## config.mk

```make
export PLATFORM = ihp-sg13g2
export DESIGN_NAME = uart_tx_arbiter_flat
export DESIGN_NICKNAME = d
export VERILOG_FILES = /design/src/rtl/uart_pkg.sv /design/src/rtl/uart_tx_arbiter_if.sv /design/src/rtl/uart_rr_pick.sv /design/src/rtl/uart_tx_arbiter.sv /design/src/flat_wrapper.sv
export SDC_FILE = /design/constraint.sdc
export NUM_CORES = 1
export LEC_CHECK = 0
export BUFFER_PORTS_ARGS = -buffer_cell sg13g2_buf_2
export CAP_MARGIN = 25
export CORE_MARGIN = 30
export CORE_UTILIZATION = 40
export DETAILED_ROUTE_END_ITERATION = 16
export GPL_TIMING_DRIVEN = 0
export PLACE_DENSITY_LB_ADDON = 0.2
export SLEW_MARGIN = 30
export SYNTH_ARGS = -nofsm -noshare
export SYNTH_HDL_FRONTEND = slang
export SYNTH_SLANG_ARGS = --single-unit
export TNS_END_PERCENT = 1
```

## constraint.sdc

```tcl
create_clock -name SysClk -period 1.1 [get_ports SysClk]
set_input_delay 0.055 -clock SysClk [delete_from_list [all_inputs] [get_ports SysClk]]
set_output_delay 0.055 -clock SysClk [all_outputs]
set_load 0.01 [all_outputs]
```

## src/rtl/uart_pkg.sv

```systemverilog
// Shared definitions for the UART transmit arbiter: FSM state encoding,
// default start timeout and an index-width helper.
package uart_pkg;

  typedef enum logic [1:0] {
    IDLE  = 2'd0,
    START = 2'd1,
    DRAIN = 2'd2
  } uart_arb_state_t;

  localparam int DEFAULT_START_TIMEOUT = 16;

  // Width of an index into n requesters; never narrower than one bit.
  function automatic int idx_width(input int n);
    return (n > 1) ? $clog2(n) : 1;
  endfunction

endpackage

```

## src/rtl/uart_tx_arbiter_if.sv

```systemverilog
// Producer/transmitter side bundle of the UART transmit arbiter.
// slave: the arbiter's view; master: the producers plus UART transmitter.
interface uart_tx_arbiter_if #(
  parameter int NUM_REQ   = 4,
  parameter int DATA_BITS = 8
);

  logic [NUM_REQ-1:0]           Req;
  logic [NUM_REQ*DATA_BITS-1:0] Req_Data;
  logic [NUM_REQ-1:0]           Grant;
  logic [DATA_BITS-1:0]         Tx_Data;
  logic                         Transmit_Start;
  logic                         Tx_Busy;
  logic                         Arb_Busy;
  logic                         Start_Timeout;

  modport slave (
    input  Req,
    input  Req_Data,
    input  Tx_Busy,
    output Grant,
    output Tx_Data,
    output Transmit_Start,
    output Arb_Busy,
    output Start_Timeout
  );

  modport master (
    output Req,
    output Req_Data,
    output Tx_Busy,
    input  Grant,
    input  Tx_Data,
    input  Transmit_Start,
    input  Arb_Busy,
    input  Start_Timeout
  );

endinterface

```

## src/rtl/uart_rr_pick.sv

```systemverilog
// Combinational rotating-priority selector: the first set request found
// scanning upward from last+1, wrapping modulo NUM_REQ.
module uart_rr_pick
  import uart_pkg::*;
#(
  parameter int NUM_REQ = 4
) (
  input  logic [NUM_REQ-1:0]              Req,
  input  logic [idx_width(NUM_REQ)-1:0]   last,
  output logic                            valid,
  output logic [idx_width(NUM_REQ)-1:0]   idx,
  output logic [NUM_REQ-1:0]              onehot
);

  localparam int IDX_W = idx_width(NUM_REQ);

  // Scan the NUM_REQ positions after last; the first hit wins.
  always_comb begin
    valid  = 1'b0;
    idx    = '0;
    onehot = '0;
    for (int k = 1; k <= NUM_REQ; k++) begin
      int                cand;
      logic [IDX_W-1:0]  cand_idx;
      cand = int'(last) + k;
      if (cand >= NUM_REQ) cand = cand - NUM_REQ;
      cand_idx = IDX_W'(cand);
      if (!valid && Req[cand_idx]) begin
        valid            = 1'b1;
        idx              = cand_idx;
        onehot[cand_idx] = 1'b1;
      end
    end
  end

endmodule

```

## src/rtl/uart_tx_arbiter.sv

```systemverilog
// Round-robin scheduler sharing one UART transmitter among NUM_REQ byte
// producers. Grants a requester, registers its byte onto Tx_Data and holds
// Transmit_Start until the transmitter reports busy or a timeout expires.
module uart_tx_arbiter
  import uart_pkg::*;
#(
  parameter int NUM_REQ       = 4,
  parameter int DATA_BITS     = 8,
  parameter int START_TIMEOUT = DEFAULT_START_TIMEOUT
) (
  input  logic             SysClk,
  input  logic             Rst,
  uart_tx_arbiter_if.slave bus
);

  localparam int IDX_W = idx_width(NUM_REQ);
  localparam int CNT_W = $clog2(START_TIMEOUT);

  localparam logic [1:0] ST_IDLE  = IDLE;
  localparam logic [1:0] ST_START = START;
  localparam logic [1:0] ST_DRAIN = DRAIN;

  localparam logic [IDX_W-1:0] LAST_RESET = IDX_W'(NUM_REQ - 1);
  localparam logic [CNT_W-1:0] CNT_LAST   = CNT_W'(START_TIMEOUT - 1);

  logic [1:0]           state;
  logic [IDX_W-1:0]     last;
  logic [CNT_W-1:0]     cnt;

  logic                 pick_valid;
  logic [IDX_W-1:0]     pick_idx;
  logic [NUM_REQ-1:0]   pick_onehot;
  logic [DATA_BITS-1:0] pick_data;

  // Saturating increment: the start counter must never wrap back to zero.
  function automatic logic [CNT_W-1:0] sat_inc(input logic [CNT_W-1:0] v);
    return (v == {CNT_W{1'b1}}) ? v : v + 1'b1;
  endfunction

  uart_rr_pick #(
    .NUM_REQ (NUM_REQ)
  ) u_pick (
    .Req    (bus.Req),
    .last   (last),
    .valid  (pick_valid),
    .idx    (pick_idx),
    .onehot (pick_onehot)
  );

  // Byte of the selected requester, or-reduced through the one-hot select.
  always_comb begin
    pick_data = '0;
    for (int i = 0; i < NUM_REQ; i++) begin
      if (pick_onehot[i]) pick_data = pick_data | bus.Req_Data[i*DATA_BITS +: DATA_BITS];
    end
  end

  // Arbitration FSM, start-hold counter and registered transmitter outputs.
  always_ff @(posedge SysClk) begin
    if (Rst) begin
      state              <= ST_IDLE;
      last               <= LAST_RESET;
      cnt                <= '0;
      bus.Grant          <= '0;
      bus.Tx_Data        <= '0;
      bus.Transmit_Start <= 1'b0;
      bus.Start_Timeout  <= 1'b0;
    end else begin
      bus.Grant         <= '0;
      bus.Start_Timeout <= 1'b0;
      case (state)
        ST_IDLE: begin
          // A busy transmitter here belongs to another agent (or a frame that
          // survived reset); never start on top of it.
          if (!bus.Tx_Busy && pick_valid) begin
            bus.Grant          <= pick_onehot;
            bus.Tx_Data        <= pick_data;
            bus.Transmit_Start <= 1'b1;
            last               <= pick_idx;
            cnt                <= '0;
            state              <= ST_START;
          end
        end
        ST_START: begin
          if (bus.Tx_Busy) begin
            bus.Transmit_Start <= 1'b0;
            state              <= ST_DRAIN;
          end else if (cnt == CNT_LAST) begin
            // Transmitter never answered: drop the byte, no retry.
            bus.Transmit_Start <= 1'b0;
            bus.Start_Timeout  <= 1'b1;
            state              <= ST_IDLE;
          end else begin
            cnt <= sat_inc(cnt);
          end
        end
        ST_DRAIN: begin
          if (!bus.Tx_Busy) state <= ST_IDLE;
        end
        default: begin
          bus.Transmit_Start <= 1'b0;
          state              <= ST_IDLE;
        end
      endcase
    end
  end

  assign bus.Arb_Busy = (state != ST_IDLE);

endmodule

```

## src/flat_wrapper.sv

```systemverilog
// flat-port wrapper written by rule: the top's interface ports become plain ports
module uart_tx_arbiter_flat import uart_pkg::*;
#(
  parameter int NUM_REQ       = 4,
  parameter int DATA_BITS     = 8,
  parameter int START_TIMEOUT = DEFAULT_START_TIMEOUT
)
  (SysClk, Rst, bus_Req, bus_Req_Data, bus_Tx_Busy, bus_Grant, bus_Tx_Data, bus_Transmit_Start, bus_Arb_Busy, bus_Start_Timeout);
  uart_tx_arbiter_if #(.NUM_REQ(NUM_REQ), .DATA_BITS(DATA_BITS)) bus_i ();
  input  logic SysClk;
  input  logic Rst;
  input wire logic [$bits(bus_i.Req)-1:0] bus_Req;
  input wire logic [$bits(bus_i.Req_Data)-1:0] bus_Req_Data;
  input wire logic [$bits(bus_i.Tx_Busy)-1:0] bus_Tx_Busy;
  output wire logic [$bits(bus_i.Grant)-1:0] bus_Grant;
  output wire logic [$bits(bus_i.Tx_Data)-1:0] bus_Tx_Data;
  output wire logic [$bits(bus_i.Transmit_Start)-1:0] bus_Transmit_Start;
  output wire logic [$bits(bus_i.Arb_Busy)-1:0] bus_Arb_Busy;
  output wire logic [$bits(bus_i.Start_Timeout)-1:0] bus_Start_Timeout;
  assign bus_i.Req = bus_Req;
  assign bus_i.Req_Data = bus_Req_Data;
  assign bus_i.Tx_Busy = bus_Tx_Busy;
  assign bus_Grant = bus_i.Grant;
  assign bus_Tx_Data = bus_i.Tx_Data;
  assign bus_Transmit_Start = bus_i.Transmit_Start;
  assign bus_Arb_Busy = bus_i.Arb_Busy;
  assign bus_Start_Timeout = bus_i.Start_Timeout;
  uart_tx_arbiter #(.NUM_REQ(NUM_REQ), .DATA_BITS(DATA_BITS), .START_TIMEOUT(START_TIMEOUT)) u_core (.SysClk(SysClk), .Rst(Rst), .bus(bus_i));
endmodule
```

After elaboration in Yosys (flattened, before gate mapping):

Cells that the tools add are included.

* register bits: 22
* input bits: 39
* output and inout bits: 15

* add/subtract/negate cells: 9
* $lt $le $gt $ge: 12
* eq/ne operators: 8
* mux-type cells: 50
* bitwise gates (word level): 10
* reduce and logical (&&, ||, !) cells: 21

Operators by type and width (number)
* $mux 8: 4
* $mux 4: 7
* $mux 2: 12
* $or 8x8->8: 3
* $mux 1: 16
* $lt 2x3->1 const B: 4
* $or 4x4->4: 3
* $ge 3x3->1 const B: 3
* $bmux 1 s2: 4
* $demux 1 s2: 4
* $ge 2x1->1 const B: 4
* $logic_and 1x1->1: 8
* $pmux 4 s2: 1
* $sub 2x1->2 const B: 4
* $add 2x2->3 const B: 2
* $ne 2x2->1 const B: 3
* $pmux 2 s3: 1
* $reduce_and 3->1: 2
* $reduce_or 3->1: 2
* $add 2x3->4 const B: 1
* $add 4x1->4 const B: 1
* $eq 4x4->1 const B: 1
* $ge 4x3->1 const B: 1
* $logic_not 1->1: 4
* other kinds (11): 15

Depth between registers and ports, before layout:

Gate-level depths: netlist (run 1).

* depth after elaboration: 22
* gate-level depth with buffers: 7
* mapped depth without buffers: 5

By module:

A second synthesis (run 1) with hierarchy kept.

* cell total of the unflattened synthesis: 150
* area, all modules: 2327.2 um^2

Modules (own cells, without submodules)
* uart_tx_arbiter: instances 1, cells each 116, area each 1967.9 um^2
* uart_rr_pick: instances 1, cells each 34, area each 359.2 um^2

Worst setup path after synthesis (run 1):

No wires, ideal clock.

* path kind: flip-flop to flip-flop
* start: register u_core.state[0]
* end: register u_core.bus.Tx_Data[2] (netlist name)
* data arrival time: 0.785 ns
* required time: 0.971 ns
* slack: 0.186 ns
* stages on the path, launching flop included: 6
* buffers on the path: 1
* cells stage by stage: dfrbpq_1 nor3_2 nor2b_1 buf_2 o21ai_1 o21ai_1

* word-level cells in the longest chain between the ends: 2

Ends and longest elaborated chain
* start: declaration: line uart_tx_arbiter.sv:26 `logic [1:0] state;`
* start signal: assignment: line uart_tx_arbiter.sv:61 `state <= ST_IDLE;`
* start signal: assignment: line uart_tx_arbiter.sv:81 `state <= ST_START;`
* start signal: assignment: line uart_tx_arbiter.sv:87 `state <= ST_DRAIN;`
* $logic_not 2->1: line uart_tx_arbiter.sv:71 `case (state)`
* $reduce_and 2->1 (no source line)

Every way passes these cells.
A chain may end at the register's enable or synchronous reset.

Worst setup path after layout (run 1):

* start: register u_core.state[0]
* end: register u_core.last[0]

* word-level cells in the longest chain between the ends: 2

Ends and longest elaborated chain
* $logic_not 2->1: line uart_tx_arbiter.sv:71
* $reduce_and 2->1 (no source line)
* end signal: assignment: line uart_tx_arbiter.sv:79 `last <= pick_idx;`
* end: declaration: line uart_tx_arbiter.sv:27 `logic [IDX_W-1:0] last;`

Every way passes these cells.

==> impl_metrics.py, run 1 <==
metrics = {
    "die": {
        "start_util_pct": 41.9,
        "core_mm2": 0.00655,
        "die_area_mm2": 0.0204,
        "taps": 0,
        "num_rows": 21,
        "fp.dieW_um": 143,
        "fp.dieH_um": 143,
        "io_pins": 54,
    },
    "global_routing": {
        "grt_use_total_pct": 4.98,
        "grt_pass1_wl_um": 11000,
        "antenna_found_initial": 0,
        "grt_start_max_net_pins": 9,
        "grt_pass1_vias": 1609,
        "grt_overflow": 0,
    },
    "placement": {
        "place_hpwl_um": 5940,
        "gp_congestion": 0.552,
        "numPortBuffers": 51,
        "placed_cells_incl_taps": 271,
    },
    "final_layout": {
        "fillers": 364,
        "fin_util_pct": 57.4,
        "antenna_cells": 0,
        "seq_area_mm2": 0.00109,
        "areaGrowthSynthToFinish_pct": 37.1,
        "drive_gt1_share_pct": 33.0,
        "finalNonFillerCells": 285,
        "nNetsFinal": 324,
        "multi_input_area_mm2": 0.00138,
    },
    "cts": {
        "numCtsBuffers": 5,
        "ctsLongestPathBuffers": 2,
        "hold_buffers": 0,
        "clock-sinks": 22,
        "path_clk_slew_ns": 0.04,
        "clock_latency_ns": 0.19,
        "cts_tree": "built",
        "root_buffer": "buf_4",
        "cts-htree-levels": 2,
    },
    "timing": {
        "final.setup.tns_ns": -0.000545,
        "maxSlewViolCount": 0,
        "setup_viol_count_final": 1,
        "fin_crit_sh_pct": 100,
        "rsz0062_at_grt": "yes",
        "hold_slack_ns": 0.0436,
        "min_period_ns": 1.10,
        "fmax_mhz": 909,
        "skew_ns": 0.00908,
        "hold_viol": 0,
        "worst_pin_slew_ns": 0.241,
        "relSlewSlack_pct": 90.4,
        "drv_fanout": 0,
        "setup_ws_ns": -0.000545,
    },
    "synthesis": {
        "yosysTopAreaCellShare_pct": 39.3,
        "synth_area_mm2": 0.00275,
        "ys_top_cells_by_area": "dfrbpq_1 39%, o21ai_1 6.9%, a221oi_1 6.3%",
        "synthFlopType": "dfrbpq_1",
        "post-synth-top-area-cell": "dfrbpq_1",
        "synthCells": 185,
        "ys_warn_count": 1,
        "yosys.cell_types.count": 31,
        "synth_commonest_cells": "22 x dfrbpq_1, 22 x inv_1, 21 x o21ai_1",
        "seq_area_frac_synth_pct": 39.3,
        "synth_area_per_cell_um2": 14.8,
        "synth-seq-cells": 22,
    },
    "flow_run": {
        "cap_violations": 0,
    },
    "worst_hold_path": {
        "hold_path.class": "in -> reg",
    },
    "critical_path": {
        "cp-start-kind": "flip-flop",
        "critPathCapture": "u_core.last[0]",
        "required_ns": 1.17,
        "cpPeakStageDelay_ns": 0.19,
        "crit_start": "u_core.state[0]",
        "rr_worst_depth": 6,
        "reg2reg_to": "u_core.last[0]",
        "rr_startpoint": "u_core.state[0]",
        "path_cells": "nor3_2 -> nand2b_2 -> buf_2 -> a221oi_1 -> and4_1 -> a22oi_1",
        "path_class": "reg -> reg",
        "crit_fanout": 4,
        "crit_arrival_ns": 1.17,
        "r2r_slack_ns": -0.0005,
        "end_kind": "flip-flop",
        "crit_slowest_cell": "dfrbpq_2",
    },
    "status": {
        "violations": "negative setup slack",
        "status": "finished, violations left",
    },
    "detailed_routing": {
        "dr.pass1.iters": 4,
        "dr.first_iter.drc_count": 78,
        "drc": 0,
        "ant_nets": 0,
        "wl_metal3_um": 3310,
        "wl_metal4_um": 183,
        "vias_per_cell": 5.68,
        "post_drt_wl_per_cell_um": 26.4,
        "totalWireLength_um": 7530,
        "via_count": 1618,
        "wl_metal2_um": 4040,
    },
    "pwr": {
        "finalPower_w": 0.00200,
        "p_leak_nw": 197,
        "irDropWorstVdd_uv": 3680,
        "pwr_density_cell_mw_per_mm2": 530,
    },
}
[power breakdown]
group / internal [W] / total [W] / switching, W
clock: 0.000173 / 0.000356 / 0.000183
sequential: 0.00115 / 0.00118 / 0.0000318
combinational: 0.000229 / 0.000459 / 0.000230
total: 0.00155 / 0.00200 / 0.000445
[cells in the final DEF, fill, tap and decap left out]
cell type	count
a21oi_1	5
a21oi_2	8
a221oi_1	12
a22oi_1	10
and3_1	6
and4_1	2
buf_1	15
buf_16	1
buf_2	57
buf_4	7
buf_8	10
dfrbpq_1	18
dfrbpq_2	4
inv_1	24
mux2_1	2
nand2_1	6
nand2b_1	4
nand2b_2	1
nand3_1	5
nand3b_1	1
nand4_1	2
nor2_1	9
nor2_2	1
nor2b_1	6
nor2b_2	1
nor3_1	13
nor3_2	2
nor4_1	2
nor4_2	2
o21ai_1	21
or2_1	3
tiehi	22
xnor2_1	1
xor2_1	2
[sequential cells by signal, indices dropped and copies added (netlist names)]
signal                     cells
u_core.bus.Tx_Data             8
u_core.bus.Grant               4
u_core.cnt                     4
u_core.last                    2
u_core.state                   2
u_core.bus.Start_Timeout       1
u_core.bus.Transmit_Start      1
[logic make-up (layout without fill, tap and decap cells)]
logic type | after synthesis | in the layout | synth area share (%)
mux | 2 | 2 | 1.32
compound gates | 56 | 56 | 23.1
xor+xnor | 3 | 3 | 1.59
simple gates | 66 | 66 | 23.7
buf+inv | 35 | 114 | 10.7
flops | 22 | 22 | 39.3
other cells | 1 | 22 | 0.264
[worst max-delay path, delay by kind of cell, from the launching register on]
kind	cells	cell delay (ns)
AOI/OAI and AO/OA	2	0.21
buffers and inverters	1	0.11
DFF	1	0.19
and+or+nand+nor	3	0.48
[stage by stage]
stage                     area, µm²  setup WS (ns)
after global routing           3760         -0.114
after detailed placement       3460         -0.321
final                          3760      -0.000545
after global placement         3360        -0.0712
after floorplan                2900          0.186
after CTS                      3670        0.00267
[what timing repair did]
item,CTS,global route
hold endpoints to repair,0,0
resized for setup,22,9
setup endpoints to repair,15,11
pin swaps,3,12
cloned,0,0
setup buffers,6,2
[worst min-delay path by stage]
stage,startpoint,endpoint,slack [ns],cells after the start
after floorplan,bus_Tx_Busy,u_core.state[1],0.15,1
after global placement,bus_Tx_Busy,u_core.state[1],0.24,2
after detailed placement,bus_Tx_Busy,u_core.state[1],0.24,2
after CTS,bus_Tx_Busy,u_core.state[1],0.04,2
after global routing,bus_Tx_Busy,u_core.state[1],0.03,2
final,bus_Tx_Busy,u_core.state[1],0.04,2
[final cells by class]
type                            instances  area share (%)
Buffer                                 12            5.06
Clock buffer                            5            1.93
Clock inverter                          2           0.289
Inverter                               22            3.18
Multi-Input combinational cell        127            36.7
Sequential cell                        22            28.8
Tie cell                               22            4.24
Timing Repair Buffer                   73            19.8
[metal layers]
layer   share of wire, %  track usage [%]  vias to the layer above
Metal1                 -                -                      856
Metal5                 0                0                        -
Metal3                44             7.98                       43
Metal2                54             12.4                      719
Metal4               2.4                0                        0
Note: power is estimated with default switching activity, not from simulation.
==> run 2, diff against run 1 <==
SKIP_LAST_GASP = 1   (was unset)
TNS_END_PERCENT = 30   (was 1)
==> impl_metrics.py, run 2 (synthesis gave the netlist of run 1 again) <==
metrics = {
    "worst_hold_path": {
        "hold_path.class": "in -> reg",
    },
    "detailed_routing": {
        "vias_per_cell": 5.62,
        "dr.first_iter.drc_count": 98,
        "drc": 0,
        "dr.pass1.iters": 4,
        "wl_metal4_um": 168,
        "wl_metal3_um": 3340,
        "post_drt_wl_per_cell_um": 26.0,
        "totalWireLength_um": 7590,
        "via_count": 1641,
        "ant_nets": 0,
        "wl_metal2_um": 4080,
    },
    "timing": {
        "setup_ws_ns": -0.00755,
        "setup_viol_count_final": 1,
        "min_period_ns": 1.11,
        "relSlewSlack_pct": 90.2,
        "hold_viol": 0,
        "drv_fanout": 0,
        "skew_ns": 0.00807,
        "fmax_mhz": 903,
        "maxSlewViolCount": 0,
        "worst_pin_slew_ns": 0.247,
        "fin_crit_sh_pct": 101,
        "rsz0062_at_grt": "yes",
    },
    "placement": {
        "gp_congestion": 0.552,
        "numPortBuffers": 51,
        "placed_cells_incl_taps": 271,
        "place_hpwl_um": 5940,
    },
    "cts": {
        "clock_latency_ns": 0.19,
        "root_buffer": "buf_4",
        "numCtsBuffers": 5,
        "cts-htree-levels": 2,
        "path_clk_slew_ns": 0.04,
        "ctsLongestPathBuffers": 2,
        "clock-sinks": 22,
        "cts_tree": "built",
    },
    "final_layout": {
        "regMostFlops": "u_core.bus.Tx_Data",
        "antenna_cells": 0,
        "final_cell_mix": "58 x buf_2, 24 x inv_1, 23 x buf_1",
        "largest_reg_flops": 8,
        "fin_util_pct": 57.3,
        "drive_gt1_share_pct": 31.8,
        "finalNonFillerCells": 292,
        "largestRegisters": "u_core.bus.Tx_Data: 8 flops, u_core.bus.Grant: 4 flops, u_core.cnt: 4 flops",
        "areaGrowthSynthToFinish_pct": 36.7,
        "final_common_cell": "buf_2",
        "nNetsFinal": 331,
    },
    "critical_path": {
        "rr_worst_depth": 6,
        "crit_arrival_ns": 1.18,
        "cp-start-kind": "flip-flop",
        "crit_fanout": 4,
        "required_ns": 1.17,
        "end_kind": "flip-flop",
        "r2r_slack_ns": -0.008,
        "path_class": "reg -> reg",
        "crit_start": "u_core.state[1]",
        "rr_startpoint": "u_core.state[1]",
        "reg2reg_to": "u_core.last[0]",
        "critPathCapture": "u_core.last[0]",
    },
    "global_routing": {
        "grt_overflow": 0,
        "antenna_found_initial": 0,
        "grt_start_max_net_pins": 9,
        "grt_pass1_vias": 1609,
        "grt_pass1_wl_um": 11000,
        "grt_use_total_pct": 4.98,
    },
    "status": {
        "violations": "negative setup slack",
        "status": "finished, violations left",
    },
    "die": {
        "num_rows": 21,
        "fp.dieH_um": 143,
        "start_util_pct": 41.9,
        "io_pins": 54,
        "core_mm2": 0.00655,
        "taps": 0,
        "fp.dieW_um": 143,
        "die_area_mm2": 0.0204,
    },
    "pwr": {
        "pwr_density_cell_mw_per_mm2": 529,
        "irDropWorstVdd_uv": 6950,
        "p_leak_nw": 196,
    },
    "flow_run": {
        "cap_violations": 0,
    },
}
==> run 2: report_power, final <==
group | internal (W) | switching (W) | total (W)
logic | 0.000220 | 0.000233 | 0.000453
registers | 0.00115 | 0.0000274 | 0.00118
clock network | 0.000173 | 0.000183 | 0.000357
==> run 2: metrics by stage <==
| stage | power (W) | setup WS [ns] | area [µm²] | TNS (ns) | hold WS, ns |
|---|---|---|---|---|---|
| after floorplan | 0.00142 | 0.186 | 2900 | 0 | 0.145 |
| after global placement | 0.00156 | -0.0712 | 3360 | -0.491 | 0.237 |
| after detailed placement | 0.00158 | -0.321 | 3460 | -3.42 | 0.240 |
| after CTS | 0.00196 | -0.00121 | 3660 | -0.00121 | 0.0360 |
| after global routing | 0.00207 | -0.102 | 3750 | -0.761 | 0.0332 |
| final | 0.00199 | -0.00755 | 3750 | -0.00755 | 0.0440 |
==> run 2: timing repair <==
item	4_1_cts	5_1_grt
gates resized for setup	21	5
setup endpoints to repair	15	11
cloned	0	0
hold buffers	0	0
setup buffers	6	9
pin swaps	3	5
==> run 2: worst min path at each step <==
stage / start / end / slack, ns / cells past startpoint
floorplan: bus_Tx_Busy / u_core.state[1] / 0.15 / 1
CTS: bus_Tx_Busy / u_core.state[1] / 0.04 / 2
global placement: bus_Tx_Busy / u_core.state[1] / 0.24 / 2
finish: bus_Tx_Busy / u_core.state[1] / 0.04 / 2
global route: bus_Tx_Busy / u_core.state[1] / 0.03 / 2
detailed placement: bus_Tx_Busy / u_core.state[1] / 0.24 / 2
==> run 2: metal layers <==
layer	part of all wire, %	global-route usage, %	vias to the layer above
Metal1	-	-	870
Metal2	54	12.4	730
Metal3	44	7.98	39
Metal5	0.066	0	-
Metal4	2.2	0	2
==> run 2: area by class of cell <==
class	count	area [µm²]
Sequential cell	22	1090
Clock inverter	2	10.9
Clock buffer	5	72.6
Buffer	12	167
Timing Repair Buffer	80	767
Inverter	22	120
Tie cell	22	160
Multi-Input combinational cell	127	1370
Fill cell	372	2800
==> run 2: worst max-delay path, stage by stage (launching register included) <==
cell,delay [ns]
dfrbpq_2,0.19
nor3_2,0.17
nand2b_2,0.12
buf_1,0.10
a221oi_1,0.15
and4_1,0.19
a22oi_1,0.07
==> run 3, diff against run 2 <==
ABC_AREA = 1   (was unset)
TNS_END_PERCENT = unset   (was 30)
clock period = 1.2 ns   (was 1.1 ns; I/O delays follow)
==> impl_metrics.py, run 3 <==
metrics = {
    "status": {
        "status": "finished, violations left",
        "violations": "negative setup slack",
    },
    "final_layout": {
        "antenna_cells": 0,
        "largest_reg_flops": 8,
        "fillers": 439,
        "final_common_cell": "nand2_2",
        "final_cell_mix": "61 x nand2_2, 58 x buf_2, 26 x buf_1",
        "drive_gt1_share_pct": 52.5,
        "nNetsFinal": 384,
        "regMostFlops": "u_core.bus.Tx_Data",
        "seq_area_mm2": 0.00108,
        "finalNonFillerCells": 345,
        "multi_input_area_mm2": 0.00180,
        "areaGrowthSynthToFinish_pct": 41.4,
        "largestRegisters": "u_core.bus.Tx_Data: 8 flops, u_core.bus.Grant: 4 flops, u_core.cnt: 4 flops",
    },
    "global_routing": {
        "grt_start_max_net_pins": 9,
        "grt_overflow": 0,
        "grt_pass1_vias": 1807,
        "grt_use_total_pct": 4.82,
        "busiest_layer": "Metal2",
        "metal3_usage_pct": 7.62,
        "grt_pass1_wl_um": 11600,
        "use_metal2_pct": 12.1,
        "gr-usage-metal4_pct": 0.0826,
        "antenna_found_initial": 0,
    },
    "placement": {
        "pre_cts_ws_ns": -0.634,
        "placed_cells_incl_taps": 308,
        "gp_congestion": 0.552,
        "numPortBuffers": 53,
        "place_hpwl_um": 5940,
    },
    "die": {
        "taps": 0,
        "fp.dieW_um": 148,
        "start_util_pct": 40.7,
        "die_area_mm2": 0.0219,
        "io_pins": 54,
        "num_rows": 23,
        "fp.dieH_um": 148,
        "core_mm2": 0.00764,
    },
    "synthesis": {
        "yosysTopAreaCellShare_pct": 34.7,
        "ys_top_cells_by_area": "dfrbpq_1 35%, nand2_2 19%, nand2_1 5.6%",
        "synth_area_mm2": 0.00311,
        "ys_warn_count": 1,
        "synthCells": 226,
        "synth_commonest_cells": "53 x nand2_2, 24 x nand2_1, 22 x dfrbpq_1",
        "synthFlopType": "dfrbpq_1",
        "synth_area_per_cell_um2": 13.7,
        "seq_area_frac_synth_pct": 34.7,
        "post-synth-top-area-cell": "dfrbpq_1",
        "synth-seq-cells": 22,
        "synth_most_common_cell": "nand2_2",
        "yosys.cell_types.count": 25,
    },
    "timing": {
        "fmax_mhz": 711,
        "drv_fanout": 0,
        "rsz0062_at_grt": "yes",
        "maxSlewViolCount": 0,
        "skew_ns": 0.00226,
        "worst_pin_slew_ns": 0.229,
        "setup_viol_count_final": 20,
        "fin_crit_sh_pct": 117,
        "setup_ws_ns": -0.207,
        "hold_viol": 0,
        "final.setup.tns_ns": -2.98,
        "min_period_ns": 1.41,
        "relSlewSlack_pct": 90.9,
    },
    "critical_path": {
        "crit_fanout": 8,
        "crit_arrival_ns": 1.49,
        "rr_startpoint": "u_core.last[0]",
        "cp-start-kind": "flip-flop",
        "cpPeakStageDelay_ns": 0.21,
        "crit_top_cell": "nand2_2",
        "path_class": "reg -> reg",
        "end_kind": "flip-flop",
        "reg2reg_to": "u_core.bus.Tx_Data[0]",
        "r2r_slack_ns": -0.21,
        "required_ns": 1.28,
        "crit_slowest_cell": "dfrbpq_2",
        "path_cells": "buf_16 -> buf_16 -> xor2_1 -> nand2_2 -> nand2_2 -> inv_2 -> nand3_1 -> nand3_1 -> buf_1 -> nand2_2 -> nand2_2 -> nor3_2 -> nor2b_2",
        "rr_worst_depth": 13,
    },
    "detailed_routing": {
        "totalWireLength_um": 7770,
        "wl_metal3_um": 3510,
        "vias_per_cell": 5.03,
        "via_count": 1734,
        "post_drt_wl_per_cell_um": 22.5,
        "wl_metal2_um": 4100,
        "wl_metal4_um": 164,
        "dr.first_iter.drc_count": 140,
        "drc": 0,
        "ant_nets": 0,
        "dr.pass1.iters": 4,
    },
    "cts": {
        "path_clk_slew_ns": 0.05,
        "cts-htree-levels": 2,
        "numCtsBuffers": 5,
        "ctsLongestPathBuffers": 2,
        "clock_latency_ns": 0.19,
        "cts_tree": "built",
        "hold_buffers": 0,
        "clock-sinks": 22,
        "root_buffer": "buf_4",
    },
    "worst_hold_path": {
        "hold_path.class": "in -> reg",
        "hold-path-cell-count": 3,
        "hold_start": "bus_Tx_Busy",
        "min_to": "u_core.state[1]",
    },
    "flow_run": {
        "cap_violations": 0,
    },
    "pwr": {
        "irDropWorstVdd_uv": 7440,
        "pwr_density_cell_mw_per_mm2": 671,
        "finalPower_w": 0.00295,
        "p_leak_nw": 235,
    },
}
-- run 3: cell types whose count changed after synthesis, moves of 9 or more --
cell	previous run	this run
nor2b_2	0	10
a22oi_1	10	0
nand2_2	0	53
nand2_1	6	24
o21ai_1	21	7
nand3_1	5	19
nor3_1	13	4
a221oi_1	12	0
-- run 3: cell families after synthesis --
logic type	share of synthesized area, %
buf+inv	9.40
simple gates	48.4
other cells	0.234
compound gates	6.78
xor+xnor	0.467
flops	34.7
-- run 3: critical path, delay by kind of cell (launching register included) --
kind / cells / cell delay [ns]
buffers and inverters: 4 / 0.35
and+or+nand+nor: 8 / 0.60
xor gates and xnor gates: 1 / 0.13
DFF: 1 / 0.21
-- run 3: how the worst max path moves through the flow --
stage | end | startpoint | depth (start not counted)
6_report | u_core.bus.Tx_Data[0] | u_core.last[0] | 13
5_1_grt | u_core.bus.Tx_Data[4] | u_core.last[0] | 14
4_1_cts | u_core.bus.Tx_Data[1] | u_core.last[0] | 13
3_5_place_dp | u_core.bus.Tx_Data[1] | u_core.last[0] | 14
3_3_place_gp | u_core.bus.Tx_Data[2] | u_core.last[0] | 13
2_1_floorplan | u_core.bus.Tx_Data[1] | u_core.last[0] | 12
-- run 3: area by class of cell --
type                    instances  share of cell area, %
clock inverters                 2                  0.248
inverters                      23                   3.18
tie cells                      22                   3.64
flip-flops and latches         22                   24.6
clock buffers                   5                   1.65
repair buffers                 93                   22.8
multi-input cells             172                   41.0
plain buffers                   6                   2.93
-- run 3: repair_timing --
action                                  in CTS  in global routing
hold endpoints to repair                     0                  0
setup buffers                               36                  4
gates resized for setup                     43                  7
endpoints found under the setup margin      20                 20
pin swaps                                   18                 23
gates cloned                                 0                  0
-- run 3: layer usage --
metal / part of all wire, % / up-vias
Metal1: - / 948
Metal2: 53 / 758
Metal3: 45 / 28
Metal4: 2.1 / 0
Metal5: 0 / -
-- run 3: metrics by stage --
step / instance area [µm²] / utilization, % / hold WS (ns)
2_1_floorplan: 3260 / - / 0.170
3_3_place_gp: 3740 / 49.0 / 0.263
3_5_place_dp: 3800 / 49.7 / 0.259
4_1_cts: 4350 / 57.0 / 0.0609
5_1_grt: 4390 / 57.5 / 0.0650
6_report: 4390 / 57.5 / 0.0634
-- run 3: power by group --
group	internal, W	switching (W)
Combinational	0.000754	0.000728
Clock	0.000159	0.000169
Sequential	0.00111	0.0000308
Total	0.00202	0.000928
